[src/rtl/faims_ramp_ctrl.sv]
// rtl/faims_ramp_ctrl.sv - FAIMS pulse/coil driver sequencer with soft ramp and host watchdog
//
// Purpose: latches host FAIMS settings and clamps them so that neither the pulse
// nor the coil work exceeds half the period. Coil work is ramped up and down in
// RAMP_STEP increments every DWELL cycles. The driver is re-synced when period or
// pulse changes while running. If the host stops kicking, coil work is ramped down.
//
// Ports:
//   CLK, i_nReset                    clock, asynchronous active-low reset
//   i_start, i_stop                  level start / stop requests
//   i_cfgValid, o_cfgReady           config write handshake (transfer on valid & ready)
//   i_cfgPeriod, i_cfgPulseLen,
//   i_cfgWork                        config payload: period, pulse length, target work
//   i_kick                           host watchdog kick
//   o_parFaimsPeriod,
//   o_parFaimsPulseLen, o_parWork    driver parameters (work is the ramped value)
//   o_faimsEnable, o_faimsReset      driver enable, driver re-sync (rising edge)
//   o_state                          IDLE=0 ARM=1 RAMP=2 RUN=3 DOWN=4
//   o_cfgErr, o_wdogTrip             sticky status: last write rejected, watchdog fired
module faims_ramp_ctrl #(
  parameter int MIN_PERIOD  = 100,
  parameter int RAMP_STEP   = 4,
  parameter int DWELL       = 1024,
  parameter int WDOG_CYCLES = 2**24
) (
  input  logic       CLK,
  input  logic       i_nReset,
  input  logic       i_start,
  input  logic       i_stop,
  input  logic       i_cfgValid,
  output logic       o_cfgReady,
  input  logic [9:0] i_cfgPeriod,
  input  logic [9:0] i_cfgPulseLen,
  input  logic [7:0] i_cfgWork,
  input  logic       i_kick,
  output logic [9:0] o_parFaimsPeriod,
  output logic [9:0] o_parFaimsPulseLen,
  output logic [7:0] o_parWork,
  output logic       o_faimsEnable,
  output logic       o_faimsReset,
  output logic [2:0] o_state,
  output logic       o_cfgErr,
  output logic       o_wdogTrip
);

  typedef enum logic [2:0] {
    IDLE = 3'd0,
    ARM  = 3'd1,
    RAMP = 3'd2,
    RUN  = 3'd3,
    DOWN = 3'd4
  } state_t;

  localparam int DW = $clog2(DWELL + 1);
  localparam int WW = (WDOG_CYCLES > 1) ? $clog2(WDOG_CYCLES + 1) : 1;
  localparam logic [DW-1:0] DWELL_LD = DW'(DWELL);
  localparam logic [DW-1:0] DW_ONE   = DW'(1);
  localparam logic [WW-1:0] WDOG_LD  = WW'(WDOG_CYCLES);
  localparam logic [WW-1:0] WW_ONE   = WW'(1);
  localparam logic [WW-1:0] WW_ZERO  = '0;
  localparam logic [8:0]    STEP9    = 9'(RAMP_STEP);
  localparam logic [9:0]    MINP     = 10'(MIN_PERIOD);
  localparam bit            WDOG_ON  = (WDOG_CYCLES != 0);

  state_t        state, stateNext;
  logic [9:0]    period, periodNext, pulse, pulseNext;
  logic [7:0]    target, targetNext, work, workNext;
  logic          enable, enableNext, faimsReset, faimsResetNext;
  logic          cfgErr, cfgErrNext, wdogTrip, wdogTripNext;
  logic          cfgReady, cfgReadyNext, armPhase, armPhaseNext;
  logic [DW-1:0] dwellCnt, dwellCntNext;
  logic [WW-1:0] wdogCnt, wdogCntNext;

  logic          xfer, cfgOk, dwellExp, wdogActive, wdogReload, wdogExp;
  logic [9:0]    halfPeriod, pulseClamp;
  logic [7:0]    targetClamp, tgtEff;

  // One ramp step from cur toward goal; 9-bit math so stepping past 255 or below 0 cannot wrap.
  function automatic logic [7:0] stepToward(input logic [7:0] cur, input logic [7:0] goal);
    logic [8:0] c9, g9;
    c9 = {1'b0, cur};
    g9 = {1'b0, goal};
    if (c9 < g9)
      stepToward = ((g9 - c9) <= STEP9) ? goal : cur + STEP9[7:0];
    else
      stepToward = ((c9 - g9) <= STEP9) ? goal : cur - STEP9[7:0];
  endfunction

  assign xfer        = i_cfgValid & cfgReady;
  assign cfgOk       = xfer & (i_cfgPeriod >= MINP);
  assign halfPeriod  = i_cfgPeriod >> 1;
  assign pulseClamp  = (i_cfgPulseLen > halfPeriod) ? halfPeriod : i_cfgPulseLen;
  // When halfPeriod wins the compare it is below i_cfgWork, so it fits in 8 bits.
  assign targetClamp = ({2'b00, i_cfgWork} > halfPeriod) ? halfPeriod[7:0] : i_cfgWork;
  // Decisions use the target being written this cycle so RUN/RAMP react without a bubble.
  assign tgtEff      = cfgOk ? targetClamp : target;
  assign dwellExp    = (dwellCnt == DW_ONE);
  assign wdogActive  = WDOG_ON && ((state == RAMP) || (state == RUN));
  assign wdogReload  = i_kick | cfgOk;
  assign wdogExp     = wdogActive & ~wdogReload & (wdogCnt == WW_ONE);

  always_ff @(posedge CLK or negedge i_nReset) begin
    if (!i_nReset) begin
      state      <= IDLE;
      period     <= 10'd1000;
      pulse      <= 10'd500;
      target     <= 8'd0;
      work       <= 8'd0;
      enable     <= 1'b0;
      faimsReset <= 1'b0;
      cfgErr     <= 1'b0;
      wdogTrip   <= 1'b0;
      cfgReady   <= 1'b1;
      armPhase   <= 1'b0;
      dwellCnt   <= DWELL_LD;
      wdogCnt    <= WDOG_LD;
    end else begin
      state      <= stateNext;
      period     <= periodNext;
      pulse      <= pulseNext;
      target     <= targetNext;
      work       <= workNext;
      enable     <= enableNext;
      faimsReset <= faimsResetNext;
      cfgErr     <= cfgErrNext;
      wdogTrip   <= wdogTripNext;
      cfgReady   <= cfgReadyNext;
      armPhase   <= armPhaseNext;
      dwellCnt   <= dwellCntNext;
      wdogCnt    <= wdogCntNext;
    end
  end

  always_comb begin
    stateNext      = state;
    periodNext     = period;
    pulseNext      = pulse;
    targetNext     = target;
    workNext       = work;
    enableNext     = enable;
    faimsResetNext = 1'b0;
    cfgErrNext     = cfgErr;
    wdogTripNext   = wdogTrip;
    armPhaseNext   = 1'b0;
    dwellCntNext   = dwellCnt;
    wdogCntNext    = wdogCnt;

    // A config transfer is stored whatever the state machine does this cycle.
    if (xfer) begin
      if (cfgOk) begin
        periodNext = i_cfgPeriod;
        pulseNext  = pulseClamp;
        targetNext = targetClamp;
        cfgErrNext = 1'b0;
      end else begin
        cfgErrNext = 1'b1;
      end
    end

    if (wdogReload)
      wdogCntNext = WDOG_LD;
    else if (wdogActive && (wdogCnt != WW_ZERO))
      wdogCntNext = wdogCnt - WW_ONE;
    if (wdogExp)
      wdogTripNext = 1'b1;

    case (state)
      IDLE: begin
        enableNext = 1'b0;
        workNext   = 8'd0;
        if (i_start && !i_stop) begin
          stateNext      = ARM;
          faimsResetNext = 1'b1;
          wdogTripNext   = 1'b0;
        end
      end
      ARM: begin
        if (i_stop) begin
          stateNext    = DOWN;
          dwellCntNext = DWELL_LD;
        end else if (!armPhase) begin
          armPhaseNext = 1'b1;
          enableNext   = 1'b1;
        end else begin
          stateNext    = RAMP;
          dwellCntNext = DWELL_LD;
          wdogCntNext  = WDOG_LD;
        end
      end
      RAMP: begin
        if (i_stop || wdogExp) begin
          stateNext    = DOWN;
          dwellCntNext = DWELL_LD;
        end else begin
          if (dwellExp) begin
            workNext     = stepToward(work, tgtEff);
            dwellCntNext = DWELL_LD;
          end else begin
            dwellCntNext = dwellCnt - DW_ONE;
          end
          if (workNext == tgtEff)
            stateNext = RUN;
        end
      end
      RUN: begin
        if (i_stop || wdogExp) begin
          stateNext    = DOWN;
          dwellCntNext = DWELL_LD;
        end else begin
          if (cfgOk && ((i_cfgPeriod != period) || (pulseClamp != pulse)))
            faimsResetNext = 1'b1;
          if (tgtEff != work) begin
            stateNext    = RAMP;
            dwellCntNext = DWELL_LD;
          end
        end
      end
      DOWN: begin
        if (work == 8'd0) begin
          enableNext = 1'b0;
          stateNext  = IDLE;
        end else if (dwellExp) begin
          workNext     = stepToward(work, 8'd0);
          dwellCntNext = DWELL_LD;
        end else begin
          dwellCntNext = dwellCnt - DW_ONE;
        end
      end
      default: stateNext = IDLE;
    endcase

    cfgReadyNext = !((stateNext == ARM) || (stateNext == DOWN));
  end

  assign o_cfgReady         = cfgReady;
  assign o_parFaimsPeriod   = period;
  assign o_parFaimsPulseLen = pulse;
  assign o_parWork          = work;
  assign o_faimsEnable      = enable;
  assign o_faimsReset       = faimsReset;
  assign o_state            = state;
  assign o_cfgErr           = cfgErr;
  assign o_wdogTrip         = wdogTrip;

endmodule
[config.mk]
export PLATFORM = ihp-sg13g2
export DESIGN_NAME = faims_ramp_ctrl
export DESIGN_NICKNAME = d
export VERILOG_FILES = /design/src/rtl/faims_ramp_ctrl.sv
export SDC_FILE = /design/constraint.sdc
export NUM_CORES = 1
export LEC_CHECK = 0
export BUFFER_PORTS_ARGS = -buffer_cell sg13g2_buf_2
export CORE_MARGIN = 35
export CORE_UTILIZATION = 50
export DETAILED_ROUTE_END_ITERATION = 12
export PLACE_DENSITY = 0.73
export SLEW_MARGIN = 20
export SYNTH_ARGS = -nofsm -noshare
export SYNTH_HDL_FRONTEND = slang
export SYNTH_SLANG_ARGS = --single-unit
[constraint.sdc]
create_clock -name CLK -period 3.6 [get_ports CLK]
set_input_delay 1.08 -clock CLK [delete_from_list [all_inputs] [get_ports CLK]]
set_output_delay 1.08 -clock CLK [all_outputs]
set_load 0.05 [all_outputs]
-- Yosys cells after proc, flatten, opt, wreduce, memory -nomap -nowiden
Index checks and enable logic that the tools add are counted.
- register bits after elaboration: 81
- latch bits: 0
- memory bits (writable): 0
- bits in read-only memories: 0
- input port bits: 34
- output and inout bits: 36
- logic and storage cells: 122
- memories kept: 0
- add/subtract/negate cells: 6
- multiply operators: 0
- div/mod/pow operators: 0
- magnitude comparators: 7
- equal/unequal tests: 20
- shift operators: 0
- multiplexer cells: 51
- bitwise gates (word level): 6
- reductions and logical operators: 19
- operator list (cell ; number):
    $mux W25 ; 5
    $mux W8 ; 12
    $mux W11 ; 7
    $pmux W11 S4 ; 1
    $eq A25 B1 Y1 const B ; 1
    $reduce_bool A25 Y1 ; 1
    $sub A25 B1 Y25 const B ; 1
    $mux W3 ; 8
    $pmux W8 S3 ; 1
    $ne A10 B10 Y1 ; 2
    $le A9 B3 Y1 const B ; 2
    $sub A8 B8 Y9 ; 2
    $pmux W3 S5 ; 1
    $mux W1 ; 13
    $ne A2 B2 Y1 const B ; 6
    $reduce_and A4 Y1 ; 3
    $eq A11 B1 Y1 const B ; 1
    $sub A11 B1 Y11 const B ; 1
    $ge A10 B7 Y1 const B ; 1
    $gt A10 B9 Y1 ; 1
    $mux W10 ; 1
    $gt A8 B9 Y1 ; 1
    $add A8 B3 Y8 const B ; 1
    $eq A8 B8 Y1 ; 1
    other kinds (22) ; 35

-- Longest topological paths before layout
Gate-level depths: netlist of the first run.
- depth in word-level cells: 17
- mapped depth: 23
- mapped depth without buffers: 18

-- Least setup slack after synthesis of the first run
No wires, ideal clock.
- kind: input -> register
- start: input port i_cfgPeriod[5]
- end: register work[5], in the netlist o_parWork[5]
- setup time: 0.129 ns
- arrival: 3.492 ns
- required time: 3.471 ns
- path slack: -0.021 ns
- cell stages on the path: 20
- buffers on the path: 3
- cells stage by stage: buf_8 > nor2b_2 > nor4_2 > a221oi_1 > or2_1 > buf_8 > a21oi_2 > o21ai_1 > a21oi_2 > o21ai_1 > buf_4 > and4_1 > o21ai_1 > a221oi_1 > a21o_2 > a21o_1 > nand4_1 > nor4_2 > a221oi_1 > o21ai_1
- word-level cells in the longest chain between the ends: 12
- elaborated cells between the ends (all ways): 25
- classes of those cells: add/sub (2); order compare (5); eq/ne (1); mux (10); bitwise (5); reduce/logical (2)
- ends and longest elaborated chain (what ; line ; RTL):
    from (decl) ; 32 ; input logic [9:0] i_cfgPeriod,
    $ge A10 B7 Y1 or $gt A8 B9 Y1 (tied branches) ; 90, 94 ;
    $and A1 B1 Y1 or $mux W8 (tied branches) ; 90, 94 ;
    $mux W8 ; n/a ;
    $sub A8 B8 Y9, on equally long branches ; 86, 84 ;
    $le A9 B3 Y1, on equally long branches ; 86, 84 ;
    $mux W8, on equally long branches ; 86, 84 ;
    $mux W8 ; 83 ; if (c9 < g9)
    $mux W8 ; 195 ; if (dwellExp) begin
    $mux W8 ; 191 ; if (i_stop || wdogExp) begin
    $mux W8 ; 167 ; case (state)
    $mux W8 ; 191 ;
    $pmux W8 S3 ; 167 ;
    to (signal assigned) ; 122 ; work <= workNext;
    to (decl) ; 67 ; logic [7:0] target, targetNext, work, workNext;
Several ways; a longest one is shown, not always the timed one. The select of a mux whose other input is x is not followed.
A chain may end at the register's enable or synchronous reset.

-- Worst setup path after layout of the first run
- start: input port i_cfgWork[4]
- end: register state[0], in the netlist o_state[0]
- word-level cells in the longest chain between the ends: 14
- elaborated cells between the ends (all ways): 21
- classes of those cells: add/sub (2); order compare (4); eq/ne (2); mux (13)
- ends and longest elaborated chain (what ; line ; RTL):
    from (decl) ; 34 ; input logic [7:0] i_cfgWork,
    $gt A8 B9 Y1 ; 94 ; assign targetClamp = ({2'b00, i_cfgWork} > halfPeriod) ? halfPeriod[7:0] : i_cfgWork;
    $mux W8 * ; 94 ;
    $mux W8 * ; n/a ;
    $sub A8 B8 Y9, on equally long branches ; 86, 84 ;
    $le A9 B3 Y1, on equally long branches ; 86, 84 ;
    $mux W8, on equally long branches ; 86, 84 ;
    $mux W8 ; 83 ;
    $mux W8 ; 195 ;
    $mux W8 ; 191 ;
    $mux W8 ; 167 ;
    $eq A8 B8 Y1 ; 201 ; if (workNext == tgtEff)
    $mux W3 ; 201 ;
    $mux W3 ; 191 ;
    $pmux W3 S5 * ; 167 ;
    named net stateNext[0] ; 65 ; state_t state, stateNext;
    to (signal assigned) ; 118 ; state <= stateNext;
    to (decl) ; 65 ;
Mark *: on every way through the listed nets, which the timed path passes. The rest lies on a longest branch. The select of a mux whose other input is x is not followed.

==> results.md, run 1 <==
- Synth Flop Type: dfrbpq_1
- Port buffer count: 68
- Final Hold Viols: 0
- RD Place Congestion: 0.5434
- Top cells by area, synth: dfrbpq_1 34%, o21ai_1 8.2%, nor2_1 6.0%, nand2_1 4.8%, a21oi_1 4.5%
- DRC viols: 0
- Failing checks: fanout limit, setup timing
- Largest family of logic cells by synthesized area: simple AND/OR/NAND/NOR gates
- Die width: 220.9 um
- Die area: 0.04880 mm2
- Achievable Freq: 0.2737 GHz
- Min Hold Slack: 0.2814 ns
- Simple logic cell fraction of the synthesized area: 30.44%
- Period utilization: 101.5%
- Inserted Diodes: 0
- Worst setup EP type: register
- Cell variety after synth: 40
- Peak supply drop: 2.509 mV
- Root Driver: buf_8
- Commonest cells after routing, fill and taps aside: 208 x buf_1, 103 x o21ai_1, 93 x nor2_1, 93 x buf_2, 80 x dfrbpq_1
- Clock sinks: 80
- CP Max Fanout: 6
- Finish-stage setup viols: 4
- 1st-iter DRT viols: 337
- H-Tree Level Count: 4
- Metal3 usage: 12.19%
- Clock Tree Buf Depth: 2
- Unrepaired setup endpoints after global routing: yes
- Total power: 3748 uW
- Req. time, crit path: 3.77 ns
- Clock power share: 25.4%
- Final nets: 1,165
- Type of the worst min-delay path: register to register
- GRT Metal4 Usage: 0.2313%
- Area growth syn-to-layout: 24.92%
- Placed cell area: 0.01314 mm2
- Setup ws final: -0.05331 ns
- Grt Metal2 use: 18.26%
- GRT Max-Usage Layer: Metal2
- Syn Inst Count: 862
- Post-Place Worst Slack: -0.3750 ns
- Max-fanout violation count: 1
- Initial core utilization: 51.24%
- Post-synthesis xor/xnor area fraction: 5.737%
- Multiplexer share of the synthesized area: 1.753%
- Largest net degree at the start of global routing: 17
- DRT antenna net count: 0
- Post-synthesis compound-gate area fraction: 19.76%
- Flops & latches, synth: 80
- LEAKAGE: 0.5858 uW
- Post-synth top area cell: dfrbpq_1
- Synth Warn #: 1
- Share of layout cells above drive strength 1: 15.15%
- Comb power frac: 34.0%
- Antenna violations before repair: 0
- Final WL: 28.81 mm
- Internal power: 2593 uW
- WL per Instance: 25.52 um
- Fin crit period: 3.653 ns
- First-pass GRT wire length: 43.09 mm
- CP Launch Type: input port
- Clock skew: 0.01910 ns
- Num CTS Buffers: 17
- Final Instance Area: 0.01422 mm2
- Detailed-route via count: 7,149
- Post-Syn Nets: 896
- Drt pass-1 iters: 4
- Worst skew pair latency: 0.30 ns
- Total track usage: 7.515%
- Seq/Total Area, Yosys: 34.42%
- Num rows: 39
- Status: complete, but fails checks
- Seq pwr share: 40.7%
- CP arrival: 3.83 ns
- Via/cell ratio: 6.332
- Detailed Place HPWL: 22.95 mm
- Hold buffer count at CTS: 0
- Pins Over Slew Limit: 0
- Slew headroom: 80.62%
- Die Span Y: 220.9 um
- # IOs: 70
- Overflow after GRT: 0
- NetSw: 1154 uW
- Net Sw Frac: 30.79%
- Maxcap violations: 0
- Total power per unit cell area: 263.5 mW/mm2
- Post-Route Utilization: 64.01%
- Clk pin slew, worst setup/hold paths: 0.03 ns
- CTS tree: done
- Vias in the first global route: 6,762
- Kind of critical path: input port to register
- Worst Tran Pin Value: 0.4859 ns
- Mapped Area: 0.01139 mm2
- Commonest non-fill, non-tap cell in the layout: buf_1
- Syn_area_per_cell: 13.21 um2
- Tapcells: 0
- Share of the synthesized area in the top cell type: 34.42%
- Core Footprint: 0.02222 mm2
## metrics by stage
| step | TNS, ns | cells |
|---|---|---|
| final | -0.1508 | 1129 |
| after global routing | -1.086 | 1129 |
| after CTS | -0.0003806 | 1109 |
| after detailed placement | -3.407 | 1091 |
| after global placement | -2.767 | 1091 |
| after floorplan | -0.01528 | 862 |
## power by group through the flow
stage               Sequential (uW)  Clock [uW]  Combinational, uW
global route                   1540        1000               1380
global placement               1530           0               1210
detailed placement             1530           0               1220
floorplan                      1580           0                759
CTS                            1520         963               1240
finish                         1520         951               1270
## layout make-up
type	instances	area, um2
tie	1	7.258
timing repair buffer	313	2582
inverter	53	304.8
sequential	80	3919
fill	1181	7996
multi-input combinational	665	6661
clock buffer	17	749.3
## synthesized netlist by cell type, types with 4 or more instances
master	instances
and4_1	4
nor2_1	94
buf_1	40
and2_1	18
nor4_2	4
mux2_1	11
inv_1	48
buf_4	6
nor2b_2	4
nor4_1	11
a21oi_1	56
nor3_1	37
xor2_1	12
a221oi_1	21
a21o_1	13
or4_1	6
inv_2	4
buf_8	4
nand3_1	34
o21ai_1	103
or2_1	11
a21oi_2	8
nand4_1	25
or3_1	5
a22oi_1	19
nand2_1	76
xnor2_1	33
buf_2	13
dfrbpq_1	80
nand2b_1	29
nor2b_1	17
## critical path, cell delays in order
cell	delay, ns
buf_8	0.06
nor2b_2	0.08
nor4_2	0.19
a221oi_1	0.12
buf_2	0.11
buf_1	0.08
o21ai_1	0.13
o21ai_1	0.11
buf_2	0.11
and3_2	0.11
o21ai_1	0.15
buf_1	0.11
o21ai_1	0.08
a221oi_1	0.17
o21ai_1	0.13
nor3_2	0.13
buf_1	0.11
a21oi_2	0.10
nand4_1	0.08
nand4_1	0.21
buf_1	0.12
o21ai_1	0.09
a21oi_1	0.08
o21ai_1	0.09
## worst paths after layout
check                      cells past startpoint  slack [ns]                  end    startpoint
hold / removal                                 2        0.28          wdogCnt[24]   wdogCnt[24]
setup reg to reg                              20        0.79           o_state[0]    o_cfgReady
min in group asynchronous                      1        1.03          dwellCnt[9]      i_nReset
max in group asynchronous                      4        1.79  o_parFaimsPeriod[0]      i_nReset
hold reg to reg                                2        0.28          wdogCnt[24]   wdogCnt[24]
setup / recovery                              24       -0.05           o_state[0]  i_cfgWork[4]
## sequential cells by signal, indices dropped and copies added, names as in the netlist, 3 cells and up
name,flops
o_parWork,8
o_parFaimsPeriod,10
wdogCnt,25
target,8
dwellCnt,11
o_state,3
o_parFaimsPulseLen,9
## layer usage
layer	wire length, um	vias up
Metal1	-	3587
Metal2	14020	3250
Metal3	12730	309
Metal4	2044	3
Metal5	12	-
## cells by family (layout without fill, tap and decap cells)
kind of cell,Yosys count,in the layout
AO/OA/AOI/OAI,221,221
AND/OR/NAND/NOR,388,388
flip-flops,80,80
multiplexers,11,11
buffers and inverters,116,383
other,1,1
XOR/XNOR,45,45
## timing repair
action                                  4_1_cts  5_1_grt
gates resized for setup                       2       29
pin swaps                                     2       45
endpoints found under the setup margin        5       13
setup buffers                                 1       20
Power figures use the tool's default switching activity.
==> inputs of run 2 (changes only) <==
- BUFFER_PORTS_ARGS: -buffer_cell sg13g2_buf_2 -> -buffer_cell sg13g2_buf_4
==> run 2 against run 1 <==
  * The run still ends with fanout limit, setup timing unresolved
  * Clock power is essentially flat
  * Design area grew 2.9%
  * Global-route usage hardly changed
  * Count of clock-buffer cells in the layout did not move
  * Power rose by 1.8%
  * Clock skew down 0.015 ns
  * Non-clock buffer count grew 2
  * Sequential power barely moved
  * Register-to-register slack lost 0.08 ns
  * Sequential share of layout area shrank 0.79 points
  * Highest routed layer unchanged
==> results.md, run 2 (synthesis gave the netlist of run 1 again) <==
- Status: complete, but fails checks
- Failing checks: fanout limit, setup timing
- Die Span Y: 220.9 um
- Clock Tree Buf Depth: 2
- Finished Layout Cells: 1,131
- # IOs: 70
- WHS Endpoint: o_parFaimsPulseLen[5]
- Post-Route Utilization: 65.89%
- Kind of critical path: input port to register
- Initial core utilization: 51.24%
- Hold path startpoint: o_parFaimsPulseLen[5]
- Tapcells: 0
- Peak supply drop: 3.839 mV
- Hold Path Depth: 2
- CTS tree: done
- Vias in the first global route: 6,919
- Commonest non-fill, non-tap cell in the layout: buf_1
- Total track usage: 7.562%
- Fin crit period: 3.751 ns
- Via/cell ratio: 6.371
- Largest net degree at the start of global routing: 17
- Area growth syn-to-layout: 28.59%
- CP top delay family: compound AO/OA/AOI/OAI gates
- Setup ws final: -0.1508 ns
- Die area: 0.04880 mm2
- Detailed-route via count: 7,206
- R2R Setup Slk: 0.71 ns
- Achievable Freq: 0.2666 GHz
- DRT antenna net count: 0
- Total power: 3816 uW
- CP Max Fanout: 7
- Commonest cells after routing, fill and taps aside: 208 x buf_1, 103 x o21ai_1, 90 x nor2_1
- Type of the worst min-delay path: register to register
- Max-fanout violation count: 1
- CP arrival: 3.92 ns
- Worst Tran Pin Value: 0.4431 ns
- Num rows: 39
- WL per Instance: 25.51 um
- Worst r2r path cells: 24
- LEAKAGE: 0.5658 uW
- Post-Place Worst Slack: -0.3484 ns
- Clock skew: 0.004579 ns
- Port buffer count: 68
- Worst path slowest cell: a21o_2
- WP depth: 25
- Die width: 220.9 um
- CP dominant cell by count: buf_2
- Pins Over Slew Limit: 0
- Req. time, crit path: 3.77 ns
- Antenna violations before repair: 0
- Core Footprint: 0.02222 mm2
- Crit Reg-Reg Startpoint: o_cfgReady
- Maxcap violations: 0
- Buf/Inv on CP: 8
- DRC viols: 0
- Period utilization: 104.2%
- Clock sinks: 80
- Slew headroom: 82.33%
- Inserted Diodes: 0
- Final WL: 28.85 mm
- Drt pass-1 iters: 4
- Worst setup EP type: register
- Overflow after GRT: 0
- Unrepaired setup endpoints after global routing: yes
- H-Tree Level Count: 4
- Worst skew pair latency: 0.29 ns
- Biggest register: wdogCnt
- Root Driver: buf_8
- Placed Instances: 1,079
- Final nets: 1,167
- Num CTS Buffers: 17
- Clk pin slew, worst setup/hold paths: 0.03 ns
- Share of layout cells above drive strength 1: 15.65%
- Detailed Place HPWL: 23.08 mm
- Finish-stage setup viols: 8
- Total power per unit cell area: 260.6 mW/mm2
- Final Hold Viols: 0
- 1st-iter DRT viols: 446
- RD Place Congestion: 0.5486
- CP Launch Type: input port
- Max reg flops: 25
- First-pass GRT wire length: 43.59 mm
- Reg2reg end: o_state[0]
- Crit-path max cell delay: 0.21 ns
[run 2: changes by cell type in the layout (fill, tap and decap cells not counted), moves of 3 or more]
cell / delta
buf_4: +61
buf_2: -61
nor2_1: -3
nor2_2: +3
nor3_2: -3
nor3_1: +3
[run 2: layout make-up]
class	count	area [um2]
fillers	1166	7579
repair buffers	315	2983
flip-flops and latches	80	3919
clock buffers	17	749.3
multi-input cells	665	6677
inverters	53	304.8
tie cells	1	7.258
[run 2: power by group]
group	switching (uW)	internal, uW	total, uW
clock	284	663	948
combinational	795	547	1340
sequential	82.9	1440	1530
total	1160	2650	3820
[run 2: what timing repair did]
item | CTS | global route
pin swaps | 6 | 38
hold buffers | 0 | 0
setup buffers | 3 | 34
gates resized for setup | 2 | 37
endpoints found under the setup margin | 4 | 19
[run 2: worst max-delay path by stage]
stage                        start            to
detailed placement    i_cfgWork[4]  o_parWork[5]
floorplan           i_cfgPeriod[5]  o_parWork[5]
finish                i_cfgWork[3]    o_state[0]
global route          i_cfgWork[3]    o_state[0]
CTS                   i_cfgWork[4]  o_parWork[6]
global placement      i_cfgWork[4]  o_parWork[5]
[run 2: stage by stage]
stage	cell area (um2)	hold slack [ns]	setup TNS, ns
floorplan	11440	0.2581	-0.01528
global placement	13440	0.2728	-2.400
detailed placement	13440	0.2759	-3.165
CTS	14220	0.2837	-0.005370
global route	14640	0.2919	-1.633
finish	14640	0.2869	-0.6027
[run 2: layer usage]
metal	GRT usage, %	up-vias	wire [um]
Metal1	-	3589	-
Metal2	18.16	3311	13980
Metal3	12.48	299	12970
Metal4	0.1957	7	1852
Metal5	0	-	46
[run 2: worst register-to-register path, stage by stage, from the launching register on]
cell      delay, ns
dfrbpq_1       0.17
nor2b_1        0.13
buf_2          0.14
buf_1          0.07
and2_1         0.18
nand2_1        0.09
and2_1         0.10
a21oi_2        0.08
buf_2          0.10
nor2_2         0.06
inv_4          0.05
buf_1          0.08
buf_2          0.08
nand4_1        0.12
a21oi_1        0.13
nor2_2         0.08
nor4_2         0.16
a22oi_1        0.19
buf_2          0.13
nand4_1        0.05
nand4_1        0.15
buf_2          0.13
or4_1          0.17
a21oi_1        0.08
o21ai_1        0.06
==> inputs of run 3 (changes only) <==
- PLACE_DENSITY: 0.73 -> 0.81
- SKIP_CTS_REPAIR_TIMING: unset -> 1
==> run 3 against run 2 <==
  * The run still ends with fanout limit, setup timing unresolved
  * Routed wire length is 1.7% higher
  * Setup slack got worse by 0.054 ns
  * Flip-flop and latch count stayed put
  * Critical path type unchanged
  * Highest routed layer unchanged
==> results.md, run 3 (synthesis gave the netlist of run 1 again) <==
- Final WL: 29.35 mm
- DRT antenna net count: 0
- Post-Place Worst Slack: -0.4118 ns
- Critical-path cell list: buf_16 -> nor2b_2 -> nor4_2 -> a221oi_1 -> a21o_2 -> a21o_2 -> a221oi_1 -> buf_2 -> xnor2_1 -> buf_2 -> a21oi_1 -> a22oi_1 -> nor4_2 -> a22oi_1 -> buf_8 -> a21oi_2 -> mux2_1 -> o21ai_1 -> o21ai_1 -> mux2_1
- Finish-stage setup viols: 8
- CP Launch Type: input port
- CTS tree: done
- Crit Reg-Reg Startpoint: o_cfgReady
- R2R Setup Slk: 0.71 ns
- Initial core utilization: 51.24%
- Worst path slowest cell: a221oi_1
- Detailed Place HPWL: 23.27 mm
- Max reg flops: 25
- Period utilization: 105.7%
- # IOs: 70
- Drt pass-1 iters: 5
- Worst Tran Pin Value: 0.4149 ns
- Root Driver: buf_8
- Maxcap violations: 0
- Tapcells: 0
- Clock Tree Buf Depth: 2
- Total track usage: 7.716%
- Total power per unit cell area: 262.8 mW/mm2
- Crit-path max cell delay: 0.23 ns
- Worst setup EP type: register
- Metal4 routed WL: 2.297 mm
- CP arrival: 3.98 ns
- Detailed-route via count: 7,232
- Num CTS Buffers: 17
- Achievable Freq: 0.2628 GHz
- Pins Over Slew Limit: 0
- Commonest non-fill, non-tap cell in the layout: buf_1
- Core Footprint: 0.02222 mm2
- Clock sinks: 80
- Largest net degree at the start of global routing: 17
- Final nets: 1,153
- Vias in the first global route: 6,888
- DRC viols: 0
- Area growth syn-to-layout: 27.00%
- Failing checks: fanout limit, setup timing
- Worst r2r path cells: 19
- Port buffer count: 68
- Setup tns final: -0.9014 ns
- Hold path startpoint: o_parFaimsPulseLen[7]
- Kind of critical path: input port to register
- Die area: 0.04880 mm2
- Setup ws final: -0.2045 ns
- First-pass GRT wire length: 44.34 mm
- Die width: 220.9 um
- Die Span Y: 220.9 um
- CP Max Fanout: 6
- RD Place Congestion: 0.5561
- Fin crit period: 3.804 ns
- Clk pin slew, worst setup/hold paths: 0.03 ns
- Biggest register: wdogCnt
- CP Launch Point: i_cfgWork[4]
- H-Tree Level Count: 4
- Req. time, crit path: 3.77 ns
- Total power: 3800 uW
- WL Metal3: 13.28 mm
- Type of the worst min-delay path: register to register
- Reg2reg end: o_parWork[2]
- Share of layout cells above drive strength 1: 15.67%
- LEAKAGE: 0.5867 uW
- Wl on Metal2: 13.62 mm
- Peak supply drop: 6.330 mV
- Overflow after GRT: 0
- Max-fanout violation count: 1
- Unrepaired setup endpoints after global routing: yes
- Worst skew pair latency: 0.30 ns
- 1st-iter DRT viols: 462
- WL per Instance: 26.27 um
- Post-Route Utilization: 65.07%
- Clock skew: 0.01129 ns
- CP Capture Point: o_parWork[2]
- Final Hold Viols: 0
- Inserted Diodes: 0
- Status: complete, but fails checks
- Antenna violations before repair: 0
- Num rows: 39
- Slew headroom: 83.45%
- Commonest cells after routing, fill and taps aside: 190 x buf_1, 103 x o21ai_1, 92 x nor2_1
- Via/cell ratio: 6.474
-- run 3: cell types whose count changed in the layout (fill, tap and decap cells not counted), moves of 2 or more --
cell     before  now
nor2_1       90   92
nor2_2        6    4
a21oi_2      12    9
buf_1       208  190
a21oi_1      52   55
buf_8         8    4
buf_4        67   69
buf_2        32   38
-- run 3: worst max-delay path, delay by kind of cell --
family	cells	cell delay, ns
compound gates	10	1.49
buf+inv	4	0.46
simple gates	3	0.46
mux	2	0.33
xor+xnor	1	0.16
-- run 3: worst min-delay path by stage --
| stage | endpoint | slack [ns] | cells past startpoint |
|---|---|---|---|
| 2_1_floorplan | armPhase | 0.26 | 1 |
| 5_1_grt | o_parFaimsPulseLen[7] | 0.31 | 2 |
| 3_3_place_gp | o_parFaimsPulseLen[5] | 0.27 | 2 |
| 4_1_cts | o_parFaimsPulseLen[2] | 0.29 | 2 |
| 6_report | o_parFaimsPulseLen[7] | 0.29 | 2 |
| 3_5_place_dp | o_parFaimsPulseLen[6] | 0.28 | 2 |
-- run 3: power breakdown --
part           switching (uW)  total, uW  internal [uW]
registers                83.0       1530           1440
clock network             286        951            664
logic                     797       1320            525
total                    1170       3800           2630
-- run 3: routing by layer --
metal | GRT usage, % | part of all wire [%] | vias up
Metal5 | 0.07856 | 0.49 | -
Metal4 | 0.4626 | 7.8 | 10
Metal3 | 12.69 | 45 | 373
Metal2 | 18.22 | 46 | 3283
Metal1 | - | - | 3566
-- run 3: cell type report --
type	count	area, um2
fill	1127	7760
sequential	80	3919
clock buffer	17	749.3
timing repair buffer	301	2841
inverter	53	304.8
tie	1	7.258
multi-input combinational	665	6637
-- run 3: stage by stage --
stage	cells	hold WS, ns	cell area [um2]
final	1117	0.2857	14460
after global routing	1117	0.3101	14460
after CTS	1089	0.2914	14090
after detailed placement	1072	0.2776	13340
after global placement	1072	0.2732	13340
after floorplan	862	0.2581	11440
